$ cat config.mk
export PLATFORM = ihp-sg13g2
export DESIGN_NAME = pn_seq_engine
export DESIGN_NICKNAME = d
export VERILOG_FILES = /design/src/rtl/pn_seq_engine.sv
export SDC_FILE = /design/constraint.sdc
export NUM_CORES = 1
export LEC_CHECK = 0
export ABC_AREA = 1
export BUFFER_PORTS_ARGS = -buffer_cell sg13g2_buf_1
export CAP_MARGIN = 10
export CORE_MARGIN = 24
export CORE_UTILIZATION = 60
export DETAILED_ROUTE_END_ITERATION = 12
export PLACE_DENSITY = 0.91
export SLEW_MARGIN = 20
export SYNTH_ARGS = -nofsm -noshare
export SYNTH_HDL_FRONTEND = slang
export SYNTH_SLANG_ARGS = --single-unit
$ cat constraint.sdc
create_clock -name clk -period 3.1 [get_ports clk]
set_clock_uncertainty 0.1 [all_clocks]
set_input_delay 0.62 -clock clk [delete_from_list [all_inputs] [get_ports clk]]
set_output_delay 0.62 -clock clk [all_outputs]
set_load 0.05 [all_outputs]
$ cat src/rtl/pn_seq_engine.sv
// Run-time configurable Fibonacci LFSR sequence engine with step or prescaled free-run advance.
// Optional period measurement is compiled in when PN_PERIOD_EN is defined.
module pn_seq_engine #(
  parameter int              WIDTH    = 13,
  parameter int              SEED     = 2,
  parameter logic [WIDTH-1:0] POLY_RST = 13'h1C80,
  parameter int              PSC_W    = 20
) (
  input  logic                         clk,
  input  logic                         rst,
  input  logic                         step,
  input  logic                         mode,
  input  logic [PSC_W-1:0]             rate,
  input  logic [$clog2(WIDTH+1)-1:0]   ord,
  input  logic [WIDTH-1:0]             poly,
  input  logic                         poly_vld,
  output logic [WIDTH-1:0]             seq_out,
  output logic                         seq_vld,
  output logic                         lockup,
  output logic [WIDTH-1:0]             period,
  output logic                         period_vld
);
  localparam int OW = $clog2(WIDTH+1);

  typedef enum logic [1:0] {LOAD, RUN, LOCK} st_t;

  st_t              st;
  logic [OW-1:0]    ord_r;
  logic [WIDTH-1:0] poly_r;
  logic [PSC_W-1:0] psc;
  logic             mode_q;
  logic             adv;
  logic [WIDTH-1:0] nxt;
  logic [WIDTH-1:0] seed;

  function automatic logic [OW-1:0] clamp_ord(input logic [OW-1:0] o);
    if (o < OW'(2))     return OW'(2);
    if (o > OW'(WIDTH)) return OW'(WIDTH);
    return o;
  endfunction

  function automatic logic [WIDTH-1:0] mask_of(input logic [OW-1:0] o);
    logic [WIDTH-1:0] m;
    for (int i = 0; i < WIDTH; i++) m[i] = (i < int'(o));
    return m;
  endfunction

  // A seed that masks to zero would park the register in lock-up, so fall back to 1.
  function automatic logic [WIDTH-1:0] seed_of(input logic [OW-1:0] o);
    logic [WIDTH-1:0] s;
    s = WIDTH'(SEED) & mask_of(o);
    if (s == '0) s = WIDTH'(1);
    return s;
  endfunction

  assign nxt  = {seq_out[WIDTH-2:0], ^(seq_out & poly_r & mask_of(ord_r))} & mask_of(ord_r);
  assign seed = seed_of(ord_r);
  assign adv  = (st == RUN) && !poly_vld && (mode ? (mode_q && psc == '0) : step);

  // Entering lock-up is signalled by lockup alone; seq_vld stays low for that transition.
  always_ff @(posedge clk or negedge rst) begin
    if (!rst) begin
      st      <= LOAD;
      ord_r   <= OW'(WIDTH);
      poly_r  <= POLY_RST;
      seq_out <= seed_of(OW'(WIDTH));
      mode_q  <= 1'b0;
      seq_vld <= 1'b0;
      lockup  <= 1'b0;
    end else begin
      seq_vld <= 1'b0;
      mode_q  <= mode;
      if (poly_vld) begin
        ord_r   <= clamp_ord(ord);
        poly_r  <= poly;
        seq_out <= seed_of(clamp_ord(ord));
        lockup  <= 1'b0;
        st      <= LOAD;
      end else begin
        case (st)
          LOAD: begin
            seq_out <= seed;
            lockup  <= 1'b0;
            st      <= RUN;
          end
          RUN: begin
            if (adv) begin
              seq_out <= nxt;
              if (nxt == '0) begin
                lockup <= 1'b1;
                st     <= LOCK;
              end else begin
                seq_vld <= 1'b1;
              end
            end
          end
          LOCK:    lockup <= 1'b1;
          default: st <= LOAD;
        endcase
      end
    end
  end

  // Free-run down-counter; a 0->1 mode edge restarts the interval from the current rate.
  always_ff @(posedge clk or negedge rst) begin
    if (!rst) begin
      psc <= '0;
    end else if (st == LOAD || (mode && (!mode_q || psc == '0))) begin
      psc <= rate;
    end else if (mode) begin
      psc <= psc - PSC_W'(1);
    end
  end

`ifdef PN_PERIOD_EN
  logic [WIDTH-1:0] cnt;

  always_ff @(posedge clk or negedge rst) begin
    if (!rst) begin
      cnt        <= '0;
      period     <= '0;
      period_vld <= 1'b0;
    end else begin
      period_vld <= 1'b0;
      if (poly_vld || st == LOAD) begin
        cnt <= '0;
      end else if (adv) begin
        if (nxt == seed) begin
          if (cnt != '1) begin
            period     <= cnt + WIDTH'(1);
            period_vld <= 1'b1;
          end
          cnt <= '0;
        end else if (cnt != '1) begin
          cnt <= cnt + WIDTH'(1);
        end
      end
    end
  end
`else
  assign period     = '0;
  assign period_vld = 1'b0;
`endif

endmodule

---- Word-level counts from Yosys, hierarchy flattened ----
Index checks and enable logic that the tools add are counted.
word-level totals
  bits in registers ....................... 55
  output and inout bits ................... 29
  bits of input ports ..................... 42
operators by class
  equality and inequality tests ........... 5
  add/subtract/negate cells ............... 1
  reductions and logical operators ........ 20
  mux-type cells .......................... 30
  bitwise gates (word level) .............. 3
  order comparisons ....................... 16
operators by type and width
  cell                   count
  $mux 20                2
  $and 13x13->13         3
  $logic_not 13->1       3
  $mux 13                2
  $pmux 13 s2            1
  $logic_not 20->1       1
  $lt 4x4->1 const A     5
  $mux 4                 5
  $sub 20x1->20 const B  1
  $lt 3x4->1 const A     4
  $mux 1                 13
  $reduce_xor 13->1      1
  $lt 1x4->1 const A     3
  $mux 2                 5
  $lt 2x4->1 const A     2
  $pmux 2 s3             1
  $reduce_and 3->1       2
  $gt 4x4->1 const B     1
  $logic_and 1x1->1      4
  $lt 4x2->1 const B     1
  $reduce_bool 4->1      1
  $ne 3x2->1 const B     1
  $ne 3x3->1 const B     1
  $pmux 1 s3             1
  9 further kinds        11

---- Depth between registers and ports, before layout ----
Gate-level depths: netlist of run 1.
  word-level depth ........................ 12
  gate-level depth with buffers ........... 16
  mapped depth without buffers ............ 16

---- Least setup slack after synthesis of run 1 ----
No wires, ideal clock.
  path kind ............................... input-to-reg
  start point ............................. in poly_vld
  end point ............................... reg seq_out[1]
  library setup time ...................... 0.131 ns
  cell stages on the path ................. 7
  path buffers ............................ 2
  path slack .............................. 1.531 ns
  arrival time ............................ 1.338 ns
  cell sequence ........................... buf_1 nor2_1 nand3_1 nand2_2 inv_4 buf_8 o21ai_1
between the ends
  word-level cells in the longest chain between the ends .. 5
  elaborated cells on any way between the ends .. 7
ends and longest elaborated chain
  element                          RTL line  source
  from (decl)                      16        input logic poly_vld,
  $logic_not 1->1                  58        assign adv = (st == RUN) && !poly_vld && (mode ? (mode_q && psc == '0) : step);
  $logic_and 1x1->1 (2 in series)  58
  $ne 3x3->1 (no line)             n/a
  $reduce_and 2->1 (no line)       n/a
  to (signal assigned)             66        seq_out <= seed_of(OW'(WIDTH));
  to (signal assigned)             76        seq_out <= seed_of(clamp_ord(ord));
  to (signal assigned)             88        seq_out <= nxt;
  to (decl)                        17        output logic [WIDTH-1:0] seq_out,
Several ways; a longest one is shown, not always the timed one.
A chain may end at the register's enable or synchronous reset.

---- Worst setup path after layout of run 1 ----
  start point ............................. reg psc[1]
  end point ............................... reg seq_out[11]
between the ends
  word-level cells in the longest chain between the ends .. 6
ends and longest elaborated chain
  element                     RTL line  source
  from (decl)                 30        logic [PSC_W-1:0] psc;
  from (signal assigned)      109       psc <= rate;
  from (signal assigned)      111       psc <= psc - PSC_W'(1);
  $logic_not 20->1            58
  $logic_and 1x1->1           58
  $mux 1                      58
  $logic_and 1x1->1           58
  $ne 3x3->1 (no line)        n/a
  $reduce_and 2->1 (no line)  n/a
No other way between the ends.

==> results_dict.tcl, run 1 <==
set metrics [dict create \
    status "complete, no violations" \
    cp.arrival_ps 2000 \
    min_path_type "reg -> reg" \
    n_antenna_cell 0 \
    numCtsBuffers 9 \
    nets 534 \
    root_buffer "buf_4" \
    holdBufCountCts 0 \
    worstPathMaxFanout 8 \
    grt_max_degree 9 \
    wl_mm 11.88 \
    fin_crit_sh_pct 64.47 \
    swShare_pct 30.27 \
    leakage_uw 0.2110 \
    switchingPower_uw 672.1 \
    fp-row-count 25 \
    ys_seq_elements 55 \
    utilization_pct 68.95 \
    ir_worst_vdd_mv 4.486 \
    tap_cells 0 \
    post_cts_resized 0 \
    antenna_found_initial 0 \
    io_pins 71 \
    ys_types 31 \
    clkPwrFrac_pct 11.5 \
    clk_pin_slew_worst_paths_ps 50 \
    power_frac_comb_pct 29.8 \
    drv_fanout 0 \
    cts_buffer_depth 2 \
    hpwl_mm 9.709 \
    intPower_uw 1548 \
    h-tree-depth 3 \
    cts.sinks 55 \
    rsz0062_at_grt "no" \
    die_w_um 147.5 \
    final_max_slew_viol_count 0 \
    wl_per_cell_um 24.20 \
    seqPwrFrac_pct 58.8 \
    finalCriticalPeriod_ps 1998 \
    seq_area_frac_synth_pct 45.36 \
    dieArea_sq_mm 0.02176 \
    gp_congestion 0.5074 \
    remaining_drc_errors 0 \
    hold_ws_ps 199.1 \
    syn_area_per_cell_sq_um 14.31 \
    cts_setup_buffers 0 \
    drt-vias-per-instance 6.126 \
    netlist_area_sq_mm 0.005940 \
    max_freq_mhz 500.4 \
    crit_required_ps 3100 \
    setup_violations 0 \
    die_height_um 147.5 \
    syn2layout_area_growth_pct 8.980 \
    tightest_slew_ps 268.6 \
    ant_nets 0 \
    num_vias 3008 \
    layout-drive-gt1-share_pct 5.092 \
    portBuffers 56 \
    critPathCaptureType "flop" \
    timing.setup.tns_ps 0 \
    grt-ovfl-total 0 \
    relSlewSlack_pct 89.29 \
    insertion_delay_ps 240 \
    grt_pass1_wl_mm 18.87 \
    dr.pass1.iters 5 \
    crit_type "reg -> reg" \
    stdcell_count 491 \
    initial_core_util_pct 63.27 \
    power.density_cell_area_mw_per_mm2 343.0 \
    netlist_instances 415 \
    coreArea_sq_mm 0.009390 \
    cts_tree "done" \
    cap_violations 0 \
    drt_iter0_markers 251 \
    grt_pass1_vias 2958 \
    start_kind "flop" \
    dp_cells 481 \
    grtUsageTotal_pct 7.727 \
    timing.final.hold_violations 0 \
    power_uw 2220 \
    yosys_warnings 1 \
]
-- registers in the layout (all words and copies together), names as in the netlist --
signal	cells
mode_q	1
seq_vld	1
seq_out	13
poly_r	13
lockup	1
ord_r	4
st	2
psc	20
-- power groups by stage --
stage	registers, uW	logic [uW]	clock network (uW)
after floorplan	1320	510	0
final	1310	661	255
after detailed placement	1320	650	0
after global placement	1310	619	0
after CTS	1300	656	261
after global routing	1320	736	290
-- worst max-delay path, stage by stage, from the launching register on --
cell      delay, ps
dfrbpq_1        210
inv_4            40
nand2_2         110
nor4_2          140
and3_2          200
nand2_2          90
inv_2            60
nand3b_1        120
nand3_1         110
nand2_2         130
inv_4            70
buf_1           160
buf_1           190
nand3_1         100
o21ai_1          60
-- per-layer routing --
layer / global-route usage, % / share of wire (%) / routed length, um
Metal2: 21.12 / 53 / 6307
Metal3: 10.78 / 41 / 4854
Metal4: 0.2529 / 6.0 / 712
Metal5: 0 / 0.059 / 7
-- cells in the final DEF (no fill, tap or decap) --
cell type  netlist  layout
buf_4            4       9
and3_1           6       6
and2_1           5       5
inv_4            3       3
a21oi_1         19      19
mux2_1           8       8
nor3_1           9       9
nand2_1         63      63
nand4_1          2       2
o21ai_1         62      62
nor2_1          31      31
nor4_1           4       4
inv_2            4       4
inv_1           35      36
tielo            1      14
xnor2_1         12      12
nand2_2          6       6
nand3_1         29      29
buf_1           21      83
and3_2           1       1
nand2b_1         9       9
nand2b_2         1       1
nor4_2           1       1
nand3b_1         5       5
dfrbpq_1        55      55
nor2b_1          6       6
a22oi_1          2       2
a21o_1           2       2
xor2_1           4       4
-- area by class of cell --
cell class                      instances  area (sq um)
Fill cell                             474          2916
Sequential cell                        55          2694
Multi-Input combinational cell        287          2687
Timing Repair Buffer                   83         602.4
Inverter                               42         252.2
Clock buffer                            9         130.6
Tie cell                               14         101.6
Clock inverter                          1         5.443
-- metrics by stage --
step,setup WS [ps],instance area (sq um)
after floorplan,1531,6035
after global placement,1195,6338
after detailed placement,1151,6338
after CTS,1118,6474
after global routing,864.4,6474
final,1102,6474
-- cell families after synthesis --
| group | Yosys count | share of synthesized area (%) |
|---|---|---|
| mux | 8 | 2.444 |
| flops | 55 | 45.36 |
| buf+inv | 72 | 9.285 |
| other cells | 1 | 0.1222 |
| xor+xnor | 16 | 3.910 |
| compound gates | 85 | 13.16 |
| simple gates | 178 | 25.72 |
-- worst paths after layout --
| check | startpoint | endpoint | slack (ps) | cells after the start |
|---|---|---|---|---|
| worst max-delay path | psc[1] | seq_out[11] | 1100 | 14 |
| max in group asynchronous | rst | poly_r[7] | 1630 | 4 |
| worst max register to register | psc[1] | seq_out[11] | 1100 | 14 |
| worst min register to register | lockup | lockup | 200 | 2 |
| min in group asynchronous | rst | psc[14] | 620 | 1 |
| worst min-delay path | lockup | lockup | 200 | 2 |
-- synth_stat cells, drive strengths merged --
cell    number  area [sq um]
nor2        31         225.0
tielo        1         7.258
nand4        2         21.77
a22oi        2         21.70
nand2       69         522.5
xnor2       12         174.2
buf         30         299.4
a21o         2         25.40
nor3         9         81.65
and3         7         88.91
inv         42         252.2
xor2         4         58.06
dfrbpq      55          2694
nand3b       5         63.50
nor2b        6         54.43
and2         5         45.36
mux2         8         145.2
nor4         5         65.32
o21ai       62         562.5
nand3       29         263.1
nand2b      10         96.16
a21oi       19         172.4
Note: power is estimated with default switching activity, not from simulation.
==> run 2: changes to the inputs <==
--- a/config.mk
+++ b/config.mk
@@ -5,13 +5,13 @@
 export SDC_FILE = /design/constraint.sdc
 export NUM_CORES = 1
 export LEC_CHECK = 0
-export ABC_AREA = 1
+export ABC_AREA = 0
 export BUFFER_PORTS_ARGS = -buffer_cell sg13g2_buf_1
 export CAP_MARGIN = 10
 export CORE_MARGIN = 24
-export CORE_UTILIZATION = 60
+export CORE_UTILIZATION = 56
 export DETAILED_ROUTE_END_ITERATION = 12
-export PLACE_DENSITY = 0.91
+export PLACE_DENSITY = 0.86
 export SLEW_MARGIN = 20
 export SYNTH_ARGS = -nofsm -noshare
 export SYNTH_HDL_FRONTEND = slang
==> constraint.sdc (replaced) <==
create_clock -name clk -period 2.1 [get_ports clk]
set_clock_uncertainty 0.1 [all_clocks]
set_input_delay 0.42 -clock clk [delete_from_list [all_inputs] [get_ports clk]]
set_output_delay 0.42 -clock clk [all_outputs]
set_load 0.05 [all_outputs]
==> run 2 against run 1 <==
Register-to-register slack worse by 750 ps; synthesized cell count down 5.1%; count of clock-buffer cells in the layout unchanged; critical path depth down 6; critical endpoint is now psc[0].
==> results_dict.tcl, run 2 <==
set metrics [dict create \
    cp.arrival_ps 1750 \
    cap_violations 0 \
    ff_latch_area_sq_mm 0.002694 \
    synthFlopType "dfrbpq_1" \
    layout_commonest_cell "buf_1" \
    drt_iter0_markers 250 \
    drt-vias-per-instance 6.326 \
    crit_required_ps 2110 \
    max_freq_mhz 571.9 \
    dr.pass1.iters 4 \
    syn2layout_area_growth_pct 8.730 \
    yosys_warnings 1 \
    final_max_slew_viol_count 0 \
    insertion_delay_ps 230 \
    cp_slowest_cell "nor4_2" \
    ir_worst_vdd_mv 2.973 \
    cp_top_family "simple AND/OR/NAND/NOR gates" \
    hpwl_mm 9.631 \
    numCtsBuffers 9 \
    finalCriticalPeriod_ps 1748 \
    status "complete, no violations" \
    syn_area_per_cell_sq_um 15.09 \
    fill_cells 542 \
    post_cts_resized 0 \
    coreArea_sq_mm 0.01010 \
    seq_area_frac_synth_pct 45.33 \
    setup_violations 0 \
    nets 513 \
    highest_layer "Metal4" \
    path_buf_inv 1 \
    tightest_slew_ps 304.7 \
    grtUsageTotal_pct 7.339 \
    metal3_length_mm 5.476 \
    grt-ovfl-total 0 \
    largestRegisters "psc: 20 flops, poly_r: 13 flops, seq_out: 13 flops" \
    netlist_area_sq_mm 0.005944 \
    power.density_cell_area_mw_per_mm2 353.7 \
    root_buffer "buf_4" \
    leakage_uw 0.2516 \
    ant_nets 0 \
    synth_most_common_cell "o21ai_1" \
    num_vias 2973 \
    synthTopCellsByCount "o21ai_1 (59), dfrbpq_1 (55), a21oi_1 (36)" \
    rsz0062_at_grt "no" \
    grt_pass1_wl_mm 18.77 \
    die_w_um 151.0 \
    ys_seq_elements 55 \
    critPathCaptureType "flop" \
    start_kind "flop" \
    final_cell_area_sq_mm 0.006463 \
    grt_pass1_vias 2970 \
    largest_reg_flops 20 \
    fin_crit_sh_pct 83.26 \
    timing.final.hold_violations 0 \
    synth_top_area_cell "dfrbpq_1" \
    clk_pin_slew_worst_paths_ps 50 \
    netlist_instances 394 \
    remaining_drc_errors 0 \
    worstPathMaxFanout 8 \
    wl_metal2_mm 5.644 \
    portBuffers 56 \
    ys_types 33 \
    io_pins 71 \
    antenna_found_initial 0 \
    utilization_pct 64.02 \
    final_cell_mix "buf_1 (84), o21ai_1 (59), dfrbpq_1 (55)" \
    regMostFlops "psc" \
    wl_mm 11.71 \
    n_antenna_cell 0 \
    multi_input_area_sq_mm 0.002754 \
    relSlewSlack_pct 87.85 \
    initial_core_util_pct 58.88 \
    placed_area_sq_mm 0.006327 \
    dieArea_sq_mm 0.02281 \
    critPathMaxStageDelay_ps 280 \
    die_height_um 151.0 \
    synth_top_area_share_pct 45.33 \
    cts.sinks 55 \
    tap_cells 0 \
    wl_per_cell_um 24.92 \
    min_path_type "reg -> reg" \
    fp-row-count 26 \
    hold_ws_ps 206.0 \
    holdBufCountCts 0 \
    layout-drive-gt1-share_pct 4.255 \
    timing.setup.tns_ps 0 \
    dr_wl_metal4_um 594 \
    reg2reg_slack_ps 350 \
    crit_type "reg -> reg" \
    drv_fanout 0 \
    h-tree-depth 3 \
    stdcell_count 470 \
    dp_cells 460 \
    gp_congestion 0.5204 \
    cp_cell_sequence "nor4_2 > and2_1 > and2_2 > a21o_1 > buf_1 > a21oi_1 > nand2b_1 > o21ai_1" \
    cts_buffer_depth 2 \
    cts_tree "done" \
    synthTopCellsByArea "dfrbpq_1 (45%), o21ai_1 (9.0%), a21oi_1 (5.5%), mux2_1 (4.3%), buf_1 (3.1%)" \
    cts_setup_buffers 0 \
    grt_max_degree 9 \
]
## run 2: changes by cell type in the layout (fill, tap and decap cells not counted), sizes merged, moves of 4 or more
cell / delta
a22oi: +10
and3: -4
mux2: +6
xnor2: -5
nand2: -45
nand3: -15
or2: +9
inv: -13
and2: +12
a21oi: +20
nor2: -4
## run 2: metrics by stage
stage          total power, uW  setup slack (ps)
5_1_grt                   2383             206.5
3_5_place_dp              1931             384.4
4_1_cts                   2293             359.2
3_3_place_gp              1916             447.9
6_report                  2286             351.6
2_1_floorplan             1842             639.4
## run 2: path summary, 6_finish.rpt
check,endpoint,cells after the start,start
hold reg to reg,poly_r[12],2,poly_r[12]
max in group asynchronous,poly_r[7],3,rst
min in group asynchronous,psc[16],1,rst
hold / removal,poly_r[12],2,poly_r[12]
setup reg to reg,psc[0],8,psc[0]
setup / recovery,psc[0],8,psc[0]
## run 2: per-layer routing
| metal | up-vias | track usage, % |
|---|---|---|
| Metal1 | 1525 | - |
| Metal2 | 1341 | 18.46 |
| Metal3 | 107 | 11.67 |
| Metal4 | 0 | 0 |
| Metal5 | - | 0 |
## run 2: power breakdown
group	total (uW)	switching (uW)	internal, uW
clock	365	206	159
combinational	336	210	126
sequential	1580	63.8	1520
## run 2: worst register-to-register path, delay by kind of cell (launching register included)
| kind | cells | stage delay (ps) |
|---|---|---|
| and+or+nand+nor | 4 | 750 |
| AOI/OAI and AO/OA | 3 | 330 |
| DFF | 1 | 240 |
| buffers and inverters | 1 | 210 |
## run 2: cell type report
| cell class | instances | share of cell area (%) |
|---|---|---|
| repair buffers | 85 | 9.573 |
| clock inverters | 1 | 0.08422 |
| multi-input cells | 277 | 42.62 |
| flip-flops and latches | 55 | 41.69 |
| inverters | 29 | 2.442 |
| tie cells | 14 | 1.572 |
| clock buffers | 9 | 2.021 |
## run 2: cell families (layout without fill, tap and decap cells)
family,after synthesis,after routing,synth area share (%)
flops,55,55,45.33
buf+inv,61,124,8.212
xor+xnor,8,8,1.954
mux,14,14,4.274
other cells,1,14,0.1221
compound gates,118,118,19.22
simple gates,137,137,20.88
